### src/rtl/wb_arbiter_pkg.sv
// Shared constants and helpers for the writeback arbiter.
// Holds the producer port indices, the x0 register index and the
// modulo-N pointer helper used by both the arbiter and the top.
package wb_arbiter_pkg;

    // Producer port indices into the src_* vectors
    localparam int WB_PORT_IP0 = 0;
    localparam int WB_PORT_IP1 = 1;
    localparam int WB_PORT_LSP = 2;

    // Architectural zero register; writes to it are dropped
    localparam logic [4:0] REG_ZERO = 5'd0;

    // (base + off) mod nport, valid when base < nport and off < nport
    function automatic int wrap_idx(input int base, input int off, input int nport);
        int sum;
        sum = base + off;
        if (sum >= nport) begin
            sum = sum - nport;
        end else begin
            sum = sum;
        end
        return sum;
    endfunction

endpackage

### src/rtl/wb_arbiter_rr_arbiter.sv
// Combinational round-robin arbiter.
// Scans requests starting at ptr and wrapping; the first one found wins.
// Returns a one-hot grant, its encoded index and an any-grant flag.
// Kept generic so the issue-side select can reuse it.
module rr_arbiter
    import wb_arbiter_pkg::*;
#(
    parameter int NPORT = 3,
    parameter int IDX_W = (NPORT > 1) ? $clog2(NPORT) : 1
) (
    input  logic [NPORT-1:0] req,
    input  logic [IDX_W-1:0] ptr,
    output logic [NPORT-1:0] gnt,
    output logic [IDX_W-1:0] idx,
    output logic             any
);

    // Priority scan from ptr; only the first valid candidate is granted
    always_comb begin
        gnt = '0;
        idx = '0;
        any = 1'b0;
        for (int k = 0; k < NPORT; k++) begin
            int cand;
            cand = wrap_idx(int'(ptr), k, NPORT);
            if (!any && req[cand]) begin
                gnt[cand] = 1'b1;
                idx       = IDX_W'(cand);
                any       = 1'b1;
            end else begin
                any = any;
            end
        end
    end

endmodule

### src/rtl/wb_arbiter.sv
// Writeback stage: round-robin selects one completed result per cycle,
// drives the register-file write port and scoreboard clear, and counts
// retired instructions in minstret.
// Optional build macro WB_TRACE_EN adds a registered retire-trace port set.
module wb_arbiter
    import wb_arbiter_pkg::*;
#(
    parameter int NPORT = 3,
    parameter int CNT_W = 64
) (
    input  logic                  clk,
    input  logic                  rst,
    input  logic [NPORT-1:0]      src_valid,
    output logic [NPORT-1:0]      src_ready,
    input  logic [5*NPORT-1:0]    src_dst,
    input  logic [64*NPORT-1:0]   src_result,
    input  logic [64*NPORT-1:0]   src_pc,
    input  logic [NPORT-1:0]      src_wb_en,
    output logic                  rf_wr_en,
    output logic [4:0]            rf_wr_id,
    output logic [63:0]           rf_wr_data,
    output logic                  wb_ix_clear,
    input  logic                  csr_minstret_we,
    input  logic [CNT_W-1:0]      csr_minstret_wd,
`ifdef WB_TRACE_EN
    output logic                  trace_valid,
    output logic [63:0]           trace_pc,
    output logic [4:0]            trace_dst,
    output logic                  trace_wb_en,
    output logic [63:0]           trace_data,
`endif
    output logic [CNT_W-1:0]      minstret
);

    localparam int IDX_W = (NPORT > 1) ? $clog2(NPORT) : 1;

    logic [IDX_W-1:0] rr_ptr_r;
    logic [NPORT-1:0] req_s;
    logic [NPORT-1:0] gnt_s;
    logic [IDX_W-1:0] gnt_idx_s;
    logic             gnt_any_s;
    logic [4:0]       sel_dst_s;
    logic [63:0]      sel_data_s;
    logic [63:0]      sel_pc_s;
    logic             wr_en_s;
    logic [CNT_W-1:0] minstret_r;

    // Mask requests during reset so nothing is acknowledged
    always_comb begin
        req_s = '0;
        if (rst) begin
            req_s = '0;
        end else begin
            req_s = src_valid;
        end
    end

    rr_arbiter #(
        .NPORT (NPORT),
        .IDX_W (IDX_W)
    ) u_rr_arbiter (
        .req (req_s),
        .ptr (rr_ptr_r),
        .gnt (gnt_s),
        .idx (gnt_idx_s),
        .any (gnt_any_s)
    );

    // Slice out the granted producer's payload and qualify the write
    always_comb begin
        sel_dst_s  = src_dst[int'(gnt_idx_s)*5 +: 5];
        sel_data_s = src_result[int'(gnt_idx_s)*64 +: 64];
        sel_pc_s   = src_pc[int'(gnt_idx_s)*64 +: 64];
        wr_en_s    = 1'b0;
        if (gnt_any_s && src_wb_en[gnt_idx_s] && (sel_dst_s != REG_ZERO)) begin
            wr_en_s = 1'b1;
        end else begin
            wr_en_s = 1'b0;
        end
    end

    assign src_ready   = gnt_s;
    assign rf_wr_en    = wr_en_s;
    assign wb_ix_clear = wr_en_s;
    assign rf_wr_id    = sel_dst_s;
    assign rf_wr_data  = sel_data_s;
    assign minstret    = minstret_r;

    // Round-robin pointer moves past the winner; holds when idle
    always_ff @(posedge clk) begin
        if (rst) begin
            rr_ptr_r <= '0;
        end else if (gnt_any_s) begin
            rr_ptr_r <= IDX_W'(wrap_idx(int'(gnt_idx_s), 1, NPORT));
        end else begin
            rr_ptr_r <= rr_ptr_r;
        end
    end

    // Retired-instruction counter; a CSR write overrides the same-cycle retire
    always_ff @(posedge clk) begin
        if (rst) begin
            minstret_r <= '0;
        end else if (csr_minstret_we) begin
            minstret_r <= csr_minstret_wd;
        end else if (gnt_any_s) begin
            minstret_r <= minstret_r + CNT_W'(1);
        end else begin
            minstret_r <= minstret_r;
        end
    end

`ifdef WB_TRACE_EN
    logic        trace_valid_r;
    logic [63:0] trace_pc_r;
    logic [4:0]  trace_dst_r;
    logic        trace_wb_en_r;
    logic [63:0] trace_data_r;

    // Capture each retired instruction for one cycle of trace output
    always_ff @(posedge clk) begin
        if (rst) begin
            trace_valid_r <= 1'b0;
            trace_pc_r    <= 64'd0;
            trace_dst_r   <= 5'd0;
            trace_wb_en_r <= 1'b0;
            trace_data_r  <= 64'd0;
        end else if (gnt_any_s) begin
            trace_valid_r <= 1'b1;
            trace_pc_r    <= sel_pc_s;
            trace_dst_r   <= sel_dst_s;
            trace_wb_en_r <= wr_en_s;
            trace_data_r  <= sel_data_s;
        end else begin
            trace_valid_r <= 1'b0;
            trace_pc_r    <= trace_pc_r;
            trace_dst_r   <= trace_dst_r;
            trace_wb_en_r <= trace_wb_en_r;
            trace_data_r  <= trace_data_r;
        end
    end

    assign trace_valid = trace_valid_r;
    assign trace_pc    = trace_pc_r;
    assign trace_dst   = trace_dst_r;
    assign trace_wb_en = trace_wb_en_r;
    assign trace_data  = trace_data_r;
`else
    logic unused_pc_s;
    assign unused_pc_s = ^sel_pc_s;
`endif

endmodule
### config.mk
export PLATFORM = ihp-sg13g2
export DESIGN_NAME = wb_arbiter
export DESIGN_NICKNAME = d
export VERILOG_FILES = /design/src/rtl/wb_arbiter_pkg.sv /design/src/rtl/wb_arbiter_rr_arbiter.sv /design/src/rtl/wb_arbiter.sv
export SDC_FILE = /design/constraint.sdc
export NUM_CORES = 1
export LEC_CHECK = 0
export ABC_CLOCK_PERIOD_IN_PS = 6400
export BUFFER_PORTS_ARGS = -buffer_cell sg13g2_buf_1
export CORE_AREA = 17 17 194 197
export DETAILED_ROUTE_END_ITERATION = 16
export DIE_AREA = 0 0 211 214
export PLACE_DENSITY = 0.79
export RECOVER_POWER = 25
export SYNTH_ARGS = -nofsm -noshare
export SYNTH_HDL_FRONTEND = slang
export SYNTH_HIERARCHICAL = 1
export SYNTH_SLANG_ARGS = --single-unit
### constraint.sdc
create_clock -name clk -period 6.4 [get_ports clk]
set_clock_uncertainty 0.2 [all_clocks]
set_input_delay 1.6 -clock clk [delete_from_list [all_inputs] [get_ports clk]]
set_output_delay 1.6 -clock clk [all_outputs]
set_load 0.02 [all_outputs]
Word level (Yosys, flattened, before mapping)

Cells that the tools add are included.

Register bits after elaboration: 66
Input bits: 472
Output and inout bits: 138
Logic and storage cells: 71

$add $sub $neg: 8
Multiply operators: 1
$lt $le $gt $ge: 11
Shift operators: 2
Multiplexer cells: 34
Bitwise operators: 2
Reductions and logical operators: 11

Operator list:

| kind                  | count |
|---|---|
| $shiftx 192x9->64     | 1 |
| $mux 64               | 2 |
| $ge 32x1->1 const B   | 3 |
| $lt 32x4->1 const B   | 3 |
| $mux 32               | 3 |
| $add 64x1->64 const B | 1 |
| $ge 32x3->1 const B   | 2 |
| $sub 32x3->32 const B | 2 |
| $shiftx 15x6->5       | 1 |
| $mux 1                | 14 |
| $mux 3                | 4 |
| $bmux 1 s2            | 4 |
| $mux 2                | 4 |
| $logic_and 1x1->1     | 7 |
| $add 2x1->3 const B   | 2 |
| $demux 1 s2           | 3 |
| $or 3x3->3            | 2 |
| $mul 2x3->5 const B   | 1 |
| $reduce_bool 5->1     | 1 |
| $add 2x2->3 const B   | 1 |
| $ge 3x2->1 const B    | 1 |
| $lt 2x3->1 const B    | 1 |
| $sub 2x2->3 const B   | 1 |
| $ge 2x2->1 const B    | 1 |
| other kinds (3)       | 4 |

Longest topological paths before layout

Gate-level depths: netlist of run 1.

Depth after elaboration: 17
Depth in mapped cells: 16
Mapped depth without buffers: 9

Modules after synthesis

Netlist of run 1, hierarchy kept.

Modules (own cells, without submodules):

| module     | times used | cells an instance | area each (um2) | sequential area each (um2) |
|---|---|---|---|---|
| wb_arbiter | 1          | 929               | 11421.4         | 3233.3 |
| rr_arbiter | 1          | 15                | 130.6           | 0.0 |

Least setup slack after synthesis of run 1

No wires, ideal clock.

Path kind: input port to output port
Start: input port rst
End: output port wb_ix_clear
Arrival time: 3.548 ns
Required time: 4.600 ns
Slack: 1.052 ns
Cell stages on the path: 15
Path buffers: 7
Cell sequence: buf_1 -> buf_1 -> buf_1 -> nor2b_1 -> inv_1 -> o21ai_1 -> a21oi_1 -> buf_1 -> buf_2 -> buf_2 -> a21oi_1 -> o21ai_1 -> nor4_1 -> a21oi_1 -> buf_1

Longest elaborated chain between the ends: 16
Elaborated cells on any way between the ends: 28
Those cells by class: 1 x mul; 1 x shift; 19 x mux; 7 x reduce/logical

Ends and longest elaborated chain:

| what                                      | line                        | source |
|---|---|---|
| from (decl)                               | wb_arbiter.sv:12            | `input logic rst,` |
| $mux 3 (*)                                | wb_arbiter.sv:51            | `if (rst) begin` |
| net req_s[0]                              | wb_arbiter.sv:38            | `logic [NPORT-1:0] req_s;` |
| $bmux 1 s2                                | wb_arbiter_rr_arbiter.sv:26 | `if (!any && req[cand]) begin` |
| $mux 1 (not written as such) (2 in a row) | wb_arbiter_rr_arbiter.sv:26 |  |
| $mux 1                                    | wb_arbiter_rr_arbiter.sv:26 |  |
| $logic_not 1->1                           | wb_arbiter_rr_arbiter.sv:26 |  |
| $logic_and 1x1->1                         | wb_arbiter_rr_arbiter.sv:26 |  |
| $mux 1                                    | wb_arbiter_rr_arbiter.sv:26 |  |
| (+2 left out)                             | n/a                         |  |
| $mux 2 (*)                                | wb_arbiter_rr_arbiter.sv:26 |  |
| net gnt_idx_s[1]                          | wb_arbiter.sv:40            | `logic [IDX_W-1:0] gnt_idx_s;` |
| $mul 2x3->5 (*)                           | wb_arbiter.sv:71            | `sel_dst_s = src_dst[int'(gnt_idx_s)*5 +: 5];` |
| $shiftx 15x6->5 (*)                       | wb_arbiter.sv:71            |  |
| net rf_wr_id[2]                           | wb_arbiter.sv:20            | `output logic [4:0] rf_wr_id,` |
| $reduce_bool 5->1 (*)                     | wb_arbiter.sv:75            | `if (gnt_any_s && src_wb_en[gnt_idx_s] && (sel_dst_s != REG_ZERO)) begin` |
| $logic_and 1x1->1 (*)                     | wb_arbiter.sv:75            |  |
| $mux 1 (*)                                | wb_arbiter.sv:75            |  |
| to (decl)                                 | wb_arbiter.sv:22            | `output logic wb_ix_clear,` |

Mark *: on every way through the listed nets, which the timed path passes. The rest lies on a longest branch. The select of a mux whose other input is x is not followed.

Worst setup path in the final report of run 1

Start: input port rst
End: output port rf_wr_data[62]

Longest elaborated chain between the ends: 12
Elaborated cells on any way between the ends: 20
Those cells by class: 1 x shift; 15 x mux; 4 x reduce/logical

Ends and longest elaborated chain:

| what                                      | line                        | source |
|---|---|---|
| $mux 3 (*)                                | wb_arbiter.sv:51            |  |
| net req_s[0]                              | wb_arbiter.sv:38            |  |
| $bmux 1 s2                                | wb_arbiter_rr_arbiter.sv:26 |  |
| $mux 1 (not written as such) (2 in a row) | wb_arbiter_rr_arbiter.sv:26 |  |
| $mux 1                                    | wb_arbiter_rr_arbiter.sv:26 |  |
| $logic_not 1->1                           | wb_arbiter_rr_arbiter.sv:26 |  |
| $logic_and 1x1->1                         | wb_arbiter_rr_arbiter.sv:26 |  |
| $mux 1                                    | wb_arbiter_rr_arbiter.sv:26 |  |
| $logic_not 1->1                           | wb_arbiter_rr_arbiter.sv:26 |  |
| $logic_and 1x1->1                         | wb_arbiter_rr_arbiter.sv:26 |  |
| $mux 2 (*)                                | wb_arbiter_rr_arbiter.sv:26 |  |
| $shiftx 192x9->64 (*)                     | wb_arbiter.sv:72            | `sel_data_s = src_result[int'(gnt_idx_s)*64 +: 64];` |
| to (decl)                                 | wb_arbiter.sv:21            | `output logic [63:0] rf_wr_data,` |

Marked as above.

==> results of run 1 <==
stage by stage:
stage | instance area (um^2) | std cells | hold slack [ns]
5_1_grt | 15670 | 1459 | 0.1701
6_report | 15670 | 1459 | 0.1430
4_1_cts | 15670 | 1459 | 0.1489
3_5_place_dp | 14840 | 1428 | 0.1419
2_1_floorplan | 12020 | 1009 | 0.1208
3_3_place_gp | 14840 | 1428 | 0.1356
cells by family (layout without fill, tap and decap cells):
kind of cell | after synthesis | count (layout) | synth area share (%)
AOI/OAI and AO/OA | 245 | 245 | 20.02
xor gates and xnor gates | 21 | 21 | 2.639
buffers and inverters | 126 | 576 | 9.345
DFF | 66 | 66 | 27.99
muxes | 10 | 10 | 1.571
other | 1 | 66 | 0.06283
and+or+nand+nor | 475 | 475 | 38.37
final cells by class:
cell class	count	area, um^2	area share (%)
clock buffer	17	749.3	4.782
clock inverter	14	76.20	0.4863
tie	66	479.0	3.057
sequential	66	3233	20.63
inverter	31	168.7	1.077
timing repair buffer	514	3730	23.81
multi-input combinational	751	7232	46.16
layout by cell type (no fill, tap or decap), types with 8 or more instances in the layout:
master    instances
a21oi_1         106
and2_1           15
and3_1           13
and4_1           21
buf_1           514
buf_16           16
dfrbpq_1         66
inv_1            45
mux2_1           10
nand2_1         104
nand2b_1          8
nand3_1          40
nand4_1          26
nor2_1           62
nor2b_1          82
nor3_1           44
nor4_1           18
o21ai_1         117
or2_1            13
tiehi            66
xnor2_1          16
power breakdown:
| part | switching, mW | total, mW | internal, mW |
|---|---|---|---|
| sequential | 0.0228 | 0.613 | 0.590 |
| combinational | 0.185 | 0.292 | 0.107 |
| clock | 0.163 | 0.544 | 0.380 |
worst max path at each step:
| stage | slack [ns] | depth (start not counted) | end |
|---|---|---|---|
| after detailed placement | 0.71 | 14 | rf_wr_data[62] |
| after CTS | 0.71 | 14 | rf_wr_data[62] |
| after floorplan | 1.05 | 15 | wb_ix_clear |
| final | 0.72 | 14 | rf_wr_data[62] |
| after global placement | 0.77 | 14 | rf_wr_data[62] |
| after global routing | 0.49 | 14 | rf_wr_data[62] |
per-layer routing:
layer,part of all wire (%),routed length (um),global-route usage (%),vias to the layer above
Metal1,-,-,-,4280
Metal3,45,21300,20.35,479
Metal2,45,21230,32.19,3971
Metal4,10,4812,2.723,22
Metal5,0.099,47,0,-
cell usage after synthesis (3+ instances only):
cell,number,area (um^2)
o21ai_1,117,1061
a21oi_1,106,961.6
nand2_1,104,754.8
nor2b_1,82,743.9
dfrbpq_1,66,3233
nor2_1,62,450.0
buf_1,61,442.7
nor3_1,44,399.2
nand3_1,40,362.9
inv_1,31,168.7
nand4_1,26,283.0
and4_1,21,304.8
buf_2,18,163.3
nor4_1,18,196.0
xnor2_1,16,232.2
and2_1,15,136.1
and3_1,13,165.1
or2_1,13,117.9
mux2_1,10,181.4
buf_4,8,116.1
buf_8,8,188.7
nand2b_1,8,72.58
a21oi_2,7,101.6
nor4_2,7,152.4
or4_1,7,101.6
a22oi_1,6,65.09
a221oi_1,5,72.58
xor2_1,5,72.58
a21o_1,4,50.80
or3_1,4,50.80
nand2_2,3,32.66
nor2_2,3,32.66
nor3_2,3,48.99
critical path, stage by stage:
cell and delay [ns]:
buf_1 0.14, nor2b_1 0.06, inv_1 0.09, o21ai_1 0.09
a21oi_1 0.32, nor2b_1 0.34, buf_1 0.18, buf_1 0.17
buf_1 0.14, buf_1 0.20, buf_1 0.20, nand2_1 0.10
o21ai_1 0.08, buf_1 0.17
flip-flops by register name (all words and copies together), names as in the netlist:
name	flops
rr_ptr_r	2
minstret	64
==> flow_summary.json, run 1 <==
{
  "outcome": "complete, but fails checks",
  "failed_checks": "max-fanout violations",
  "drc_errors": 0,
  "dpl.hpwl_mm": 41.27,
  "fin_ws_ns": 0.7167,
  "antenna_found_initial": 0,
  "drv_fanout": 1,
  "clock_sinks": 66,
  "hp-start": "minstret[30]$_SDFFE_PP0P_",
  "vdd_drop_max_uv": 2438,
  "num_io_pins": 610,
  "num_tap_cells": 0,
  "fin_util_pct": 49.93,
  "drtPass1Iterations": 5,
  "finalSetupViolCount": 0,
  "totalWireLength_mm": 47.39,
  "layout-drive-gt1-share_pct": 2.879,
  "fp.dieH_um": 214,
  "synth-seq-cells": 66,
  "cp-startpoint": "rst",
  "timing.rr.start": "minstret[2]$_SDFFE_PP0P_",
  "min_delay_path_depth": 2,
  "power_density_mw_per_mm2": 92.45,
  "viasPerCell": 5.999,
  "maxSlewViolCount": 0,
  "end_kind": "primary output",
  "initial_utilization_pct": 36.81,
  "drt_iter0_markers": 787,
  "clock_path_buffers": 2,
  "syn_avg_cell_area_um2": 12.24,
  "timing.reg2reg.setup_slack_ns": 4.30,
  "gp_congestion": 0.6315,
  "die_x_um": 211,
  "dpl_worst_slack_ns": 0.7081,
  "num_antenna_cells": 0,
  "synthFlopType": "dfrbpq_1",
  "seq_area_frac_synth_pct": 27.99,
  "grt_pass1_vias": 8140,
  "synthCells": 944,
  "cts_tree": "built",
  "postCtsHoldBufs": 0,
  "synth_cell_types": 36,
  "cap_violations": 0,
  "core_area_mm2": 0.03138,
  "fill_cells": 1961,
  "row_count": 47,
  "synthesis.area_mm2": 0.01155,
  "grt_use_total_pct": 13.38,
  "avgRoutedWirePerCell_um": 32.48,
  "crit_arrival_ns": 3.88,
  "cts_resized": 0,
  "root_buffer": "buf_8",
  "period_needed_ns": 5.683,
  "min_to": "minstret[30]$_SDFFE_PP0P_",
  "grt_max_degree": 17,
  "area_growth_syn_to_layout_pct": 35.64,
  "grt_pass1_wl_mm": 65.62,
  "post-cts-setup-buffers": 0,
  "totalPowerFinal_mw": 1.449,
  "htreeDepth": 4,
  "slew_headroom_pct": 82.04,
  "path_clk_slew_ns": 0.03,
  "overflow": 0,
  "worstSetupPathType": "in -> out",
  "max_freq_ghz": 0.1760,
  "tightestPinTransition_ns": 0.4503,
  "nets": 1919,
  "fin_tns_setup_ns": 0,
  "cts_made_buffers": 17,
  "hold_violations": 0,
  "cp.required_ns": 4.60,
  "ant_nets": 0,
  "vias": 8752,
  "hp-class": "reg -> reg",
  "min_period_over_period_pct": 88.80,
  "rr_endpoint": "minstret[55]$_SDFFE_PP0P_",
  "rsz0062_at_grt": "no",
  "startpoint_type": "input port",
  "insertion_delay_ns": 0.30,
  "port_buffers": 417,
  "die_area_mm2": 0.04515,
  "worstPathMaxFanout": 8,
  "yosys_warnings": 4,
  "power.leakage_nw": 1042,
  "rr_worst_depth": 7
}
Power figures use the tool's default switching activity.
==> run 2, diff against run 1 <==
--- a/config.mk
+++ b/config.mk
@@ -7,10 +7,10 @@
 export LEC_CHECK = 0
 export ABC_CLOCK_PERIOD_IN_PS = 6400
 export BUFFER_PORTS_ARGS = -buffer_cell sg13g2_buf_1
-export CORE_AREA = 17 17 194 197
+export CORE_AREA = 17 17 191 194
 export DETAILED_ROUTE_END_ITERATION = 16
-export DIE_AREA = 0 0 211 214
-export PLACE_DENSITY = 0.79
+export DIE_AREA = 0 0 208 211
+export PLACE_DENSITY = 0.77
 export RECOVER_POWER = 25
 export SYNTH_ARGS = -nofsm -noshare
 export SYNTH_HDL_FRONTEND = slang
==> flow_summary.json, run 2 (same netlist as run 1, synthesis figures left out) <==
{
  "postCtsHoldBufs": 0,
  "outcome": "complete, but fails checks",
  "drt_iter0_markers": 529,
  "worstSetupPathType": "in -> out",
  "cts_made_buffers": 17,
  "die_area_mm2": 0.04389,
  "tightestPinTransition_ns": 0.4491,
  "area_growth_syn_to_layout_pct": 35.70,
  "ant_nets": 0,
  "min_period_over_period_pct": 85.26,
  "hold_violations": 0,
  "maxSlewViolCount": 0,
  "layout_commonest_cell": "buf_1",
  "vdd_drop_max_uv": 2319,
  "viasPerCell": 5.868,
  "drtPass1Iterations": 5,
  "clock_sinks": 66,
  "post-cts-setup-buffers": 0,
  "htreeDepth": 4,
  "num_tap_cells": 0,
  "antenna_found_initial": 2,
  "layout-drive-gt1-share_pct": 2.947,
  "insertion_delay_ns": 0.30,
  "crit_arrival_ns": 3.66,
  "vias": 8567,
  "timing.reg2reg.setup_slack_ns": 4.46,
  "drc_errors": 0,
  "cts_tree": "built",
  "largest_reg_flops": 64,
  "endpoint": "rf_wr_data[10]",
  "max_freq_ghz": 0.1833,
  "grt_use_total_pct": 13.40,
  "power_density_mw_per_mm2": 91.94,
  "rr_endpoint": "minstret[35]$_SDFFE_PP0P_",
  "dpl.hpwl_mm": 41.55,
  "cp-startpoint": "rst",
  "fin_ws_ns": 0.9435,
  "totalWireLength_mm": 47.09,
  "finalSetupViolCount": 0,
  "core_area_mm2": 0.03013,
  "die_x_um": 208,
  "cts_resized": 0,
  "fill_cells": 1844,
  "num_io_pins": 610,
  "grt_max_degree": 17,
  "timing.rr.start": "minstret[1]$_SDFFE_PP0P_",
  "grt_pass1_vias": 8078,
  "failed_checks": "max-fanout violations",
  "mostFrequentLayoutCells": "513 x buf_1, 117 x o21ai_1, 106 x a21oi_1",
  "hp-class": "reg -> reg",
  "fin_tns_setup_ns": 0,
  "grt_pass1_wl_mm": 64.36,
  "port_buffers": 417,
  "cp.required_ns": 4.60,
  "worstPathMaxFanout": 8,
  "startpoint_type": "input port",
  "dpl_worst_slack_ns": 0.9243,
  "overflow": 0,
  "power.leakage_nw": 963.6,
  "path_clk_slew_ns": 0.03,
  "root_buffer": "buf_8",
  "slew_headroom_pct": 82.09,
  "rr_worst_depth": 6,
  "gp_congestion": 0.6520,
  "fp.dieH_um": 211,
  "cap_violations": 0,
  "rsz0062_at_grt": "no",
  "clock_path_buffers": 2,
  "drv_fanout": 1,
  "row_count": 46,
  "period_needed_ns": 5.457,
  "initial_utilization_pct": 38.34,
  "end_kind": "primary output",
  "avgRoutedWirePerCell_um": 32.25,
  "nets": 1919
}
==> run 2: cell count changes in the layout (fill, tap and decap cells not counted) <==
cell,change
buf_1,-1
antennanp,+1
buf_2,+1
==> run 2: stage by stage <==
step / hold WS [ns] / util [%] / power, mW / instance area, um^2 / cells
finish: 0.1343 / 52.03 / 1.441 / 15680 / 1460
global route: 0.1736 / 52.03 / 1.494 / 15680 / 1460
CTS: 0.1439 / 52.01 / 1.447 / 15670 / 1459
detailed placement: 0.1366 / 49.27 / 0.9026 / 14850 / 1428
global placement: 0.1296 / 49.27 / 0.8977 / 14850 / 1428
floorplan: 0.1208 / - / 0.7768 / 12020 / 1009
==> run 2: final cells by class <==
class / count / area (um^2) / area share (%)
Antenna cell: 1 / 5.443 / 0.03472
Clock buffer: 17 / 749.3 / 4.780
Clock inverter: 14 / 76.20 / 0.4861
Inverter: 31 / 168.7 / 1.076
Multi-Input combinational cell: 751 / 7232 / 46.13
Sequential cell: 66 / 3233 / 20.63
Tie cell: 66 / 479.0 / 3.056
Timing Repair Buffer: 514 / 3732 / 23.81
==> run 2: worst max-delay path: stages <==
cell	delay (ns)
buf_1	0.12
nor2b_1	0.08
inv_1	0.09
o21ai_1	0.11
a21oi_1	0.27
nor2b_1	0.30
buf_2	0.21
buf_1	0.18
buf_1	0.18
buf_1	0.19
nand2_1	0.12
o21ai_1	0.06
buf_1	0.14
==> run 2: power by group <==
group / total (mW) / switching [mW] / internal, mW
combinational: 0.290 / 0.183 / 0.107
clock: 0.540 / 0.159 / 0.380
sequential: 0.612 / 0.0219 / 0.590
==> run 2: worst min path at each step <==
stage | from | end | slack, ns | depth (start not counted)
after floorplan | rr_ptr_r[0]$_SDFFE_PP0P_ | rr_ptr_r[0]$_SDFFE_PP0P_ | 0.12 | 2
final | minstret[30]$_SDFFE_PP0P_ | minstret[30]$_SDFFE_PP0P_ | 0.13 | 2
after detailed placement | minstret[30]$_SDFFE_PP0P_ | minstret[30]$_SDFFE_PP0P_ | 0.14 | 2
after CTS | minstret[30]$_SDFFE_PP0P_ | minstret[30]$_SDFFE_PP0P_ | 0.14 | 2
after global routing | minstret[30]$_SDFFE_PP0P_ | minstret[30]$_SDFFE_PP0P_ | 0.17 | 2
after global placement | minstret[30]$_SDFFE_PP0P_ | minstret[30]$_SDFFE_PP0P_ | 0.13 | 2
==> run 2: metal layers <==
metal,routed length (um),vias up,global-route usage (%)
Metal1,-,4274,-
Metal2,21430,3901,31.55
Metal3,22490,384,22.00
Metal4,3104,8,0.9871
Metal5,71,-,0
==> run 3, diff against run 2 <==
--- a/config.mk
+++ b/config.mk
@@ -8,6 +8,7 @@
 export ABC_CLOCK_PERIOD_IN_PS = 6400
 export BUFFER_PORTS_ARGS = -buffer_cell sg13g2_buf_1
 export CORE_AREA = 17 17 191 194
+export CTS_BUF_LIST = sg13g2_buf_4 sg13g2_buf_8
 export DETAILED_ROUTE_END_ITERATION = 16
 export DIE_AREA = 0 0 208 211
 export PLACE_DENSITY = 0.77
==> flow_summary.json, run 3 (same netlist as run 1, synthesis figures left out) <==
{
  "die_x_um": 208,
  "row_count": 46,
  "outcome": "complete, but fails checks",
  "layout-drive-gt1-share_pct": 2.947,
  "clock_sinks": 66,
  "initial_utilization_pct": 38.34,
  "cp-startpoint": "rst",
  "stdcell_area_mm2": 0.01533,
  "fin_tns_setup_ns": 0,
  "fp.dieH_um": 211,
  "power.leakage_nw": 973.5,
  "viasPerCell": 5.873,
  "grt_max_degree": 17,
  "fill_cells": 1878,
  "crit_family": "buffers and inverters",
  "maxSlewViolCount": 0,
  "postCtsHoldBufs": 0,
  "totalWireLength_mm": 46.96,
  "cpPeakStageDelay_ns": 0.30,
  "crit_buf_inv": 7,
  "startpoint_type": "input port",
  "min_delay_path_depth": 2,
  "rsz0062_at_grt": "no",
  "period_needed_ns": 5.460,
  "fin_ws_ns": 0.9402,
  "nets": 1919,
  "insertion_delay_ns": 0.23,
  "num_io_pins": 610,
  "vdd_drop_max_uv": 1594,
  "rr_worst_depth": 6,
  "cts_resized": 0,
  "post-cts-setup-buffers": 0,
  "grt_use_total_pct": 13.33,
  "endpoint": "rf_wr_data[10]",
  "num_tap_cells": 0,
  "antenna_found_initial": 2,
  "path_cells": "buf_1 -> nor2b_1 -> inv_1 -> o21ai_1 -> a21oi_1 -> nor2b_1 -> buf_2 -> buf_1 -> buf_1 -> buf_1 -> nand2_1 -> o21ai_1 -> buf_1",
  "cts_made_buffers": 17,
  "htreeDepth": 4,
  "worstSetupPathType": "in -> out",
  "tightestPinTransition_ns": 0.4385,
  "power_density_mw_per_mm2": 80.36,
  "crit_arrival_ns": 3.66,
  "root_buffer": "buf_8",
  "avgRoutedWirePerCell_um": 32.17,
  "timing.reg2reg.setup_slack_ns": 4.45,
  "end_kind": "primary output",
  "rr_endpoint": "minstret[60]$_SDFFE_PP0P_",
  "layout_commonest_cell": "buf_1",
  "largest_reg_flops": 64,
  "slew_headroom_pct": 82.51,
  "worstPathMaxFanout": 8,
  "cap_violations": 0,
  "grt_pass1_wl_mm": 64.04,
  "drv_fanout": 1,
  "die_area_mm2": 0.04389,
  "gp_congestion": 0.6520,
  "hold_violations": 0,
  "drc_errors": 0,
  "dpl_cell_area_mm2": 0.01485,
  "cpMaxStageDelayCell": "nor2b_1",
  "finalSetupViolCount": 0,
  "area_growth_syn_to_layout_pct": 32.68,
  "failed_checks": "max-fanout violations",
  "cts_tree": "built",
  "drt_iter0_markers": 558,
  "core_area_mm2": 0.03013,
  "dpl_worst_slack_ns": 0.9243,
  "grt_pass1_vias": 8078,
  "ant_nets": 0,
  "mostFrequentLayoutCells": "513 x buf_1, 117 x o21ai_1, 106 x a21oi_1",
  "hp-class": "reg -> reg",
  "worst_path_most_repeated_cell": "buf_1",
  "cp.depth": 13,
  "drtPass1Iterations": 4,
  "cp.required_ns": 4.60,
  "port_buffers": 417,
  "timing.rr.start": "minstret[1]$_SDFFE_PP0P_",
  "path_clk_slew_ns": 0.03,
  "dpl.hpwl_mm": 41.55,
  "min_period_over_period_pct": 85.31,
  "vias": 8574,
  "clock_path_buffers": 2,
  "overflow": 0,
  "max_freq_ghz": 0.1832
}
run 3: cell count changes in the layout (fill, tap and decap cells not counted):
cell / previous run / this run
buf_16: 16 / 0
buf_8: 1 / 17
run 3: worst min-delay path by stage:
stage	startpoint	end	slack (ns)
finish	minstret[30]$_SDFFE_PP0P_	minstret[30]$_SDFFE_PP0P_	0.14
global route	minstret[30]$_SDFFE_PP0P_	minstret[30]$_SDFFE_PP0P_	0.17
CTS	minstret[30]$_SDFFE_PP0P_	minstret[30]$_SDFFE_PP0P_	0.14
detailed placement	minstret[30]$_SDFFE_PP0P_	minstret[30]$_SDFFE_PP0P_	0.14
global placement	minstret[30]$_SDFFE_PP0P_	minstret[30]$_SDFFE_PP0P_	0.13
floorplan	rr_ptr_r[0]$_SDFFE_PP0P_	rr_ptr_r[0]$_SDFFE_PP0P_	0.12
run 3: layout make-up:
cell class                      count  area, um^2  area share [%]
Multi-Input combinational cell    751        7232           47.18
Timing Repair Buffer              514        3732           24.35
Sequential cell                    66        3233           21.09
Tie cell                           66       479.0           3.125
Clock buffer                       17       401.0           2.616
Inverter                           31       168.7           1.101
Clock inverter                     14       76.20          0.4972
Antenna cell                        1       5.443         0.03551
run 3: per-layer routing:
metal | vias to the layer above | track usage, % | wire, um
Metal1 | 4272 | - | -
Metal2 | 3947 | 31.15 | 21310
Metal3 | 348 | 22.06 | 22420
Metal4 | 7 | 0.9969 | 3181
Metal5 | - | 0 | 54
run 3: stage by stage:
stage,power (mW),std cells,utilization (%),hold slack [ns]
3_5_place_dp,0.9026,1428,49.27,0.1366
6_report,1.232,1460,50.87,0.1352
5_1_grt,1.281,1460,50.87,0.1743
2_1_floorplan,0.7768,1009,-,0.1208
3_3_place_gp,0.8977,1428,49.27,0.1296
4_1_cts,1.235,1459,50.86,0.1446
run 3: worst min-delay path, stage by stage, from the launching register on:
cell and delay, ns:
dfrbpq_1 0.19, o21ai_1 0.05, a221oi_1 0.06
run 3: where the power goes:
group	internal (mW)	switching [mW]
sequential	0.590	0.0219
combinational	0.107	0.182
clock	0.200	0.130
total	0.896	0.334
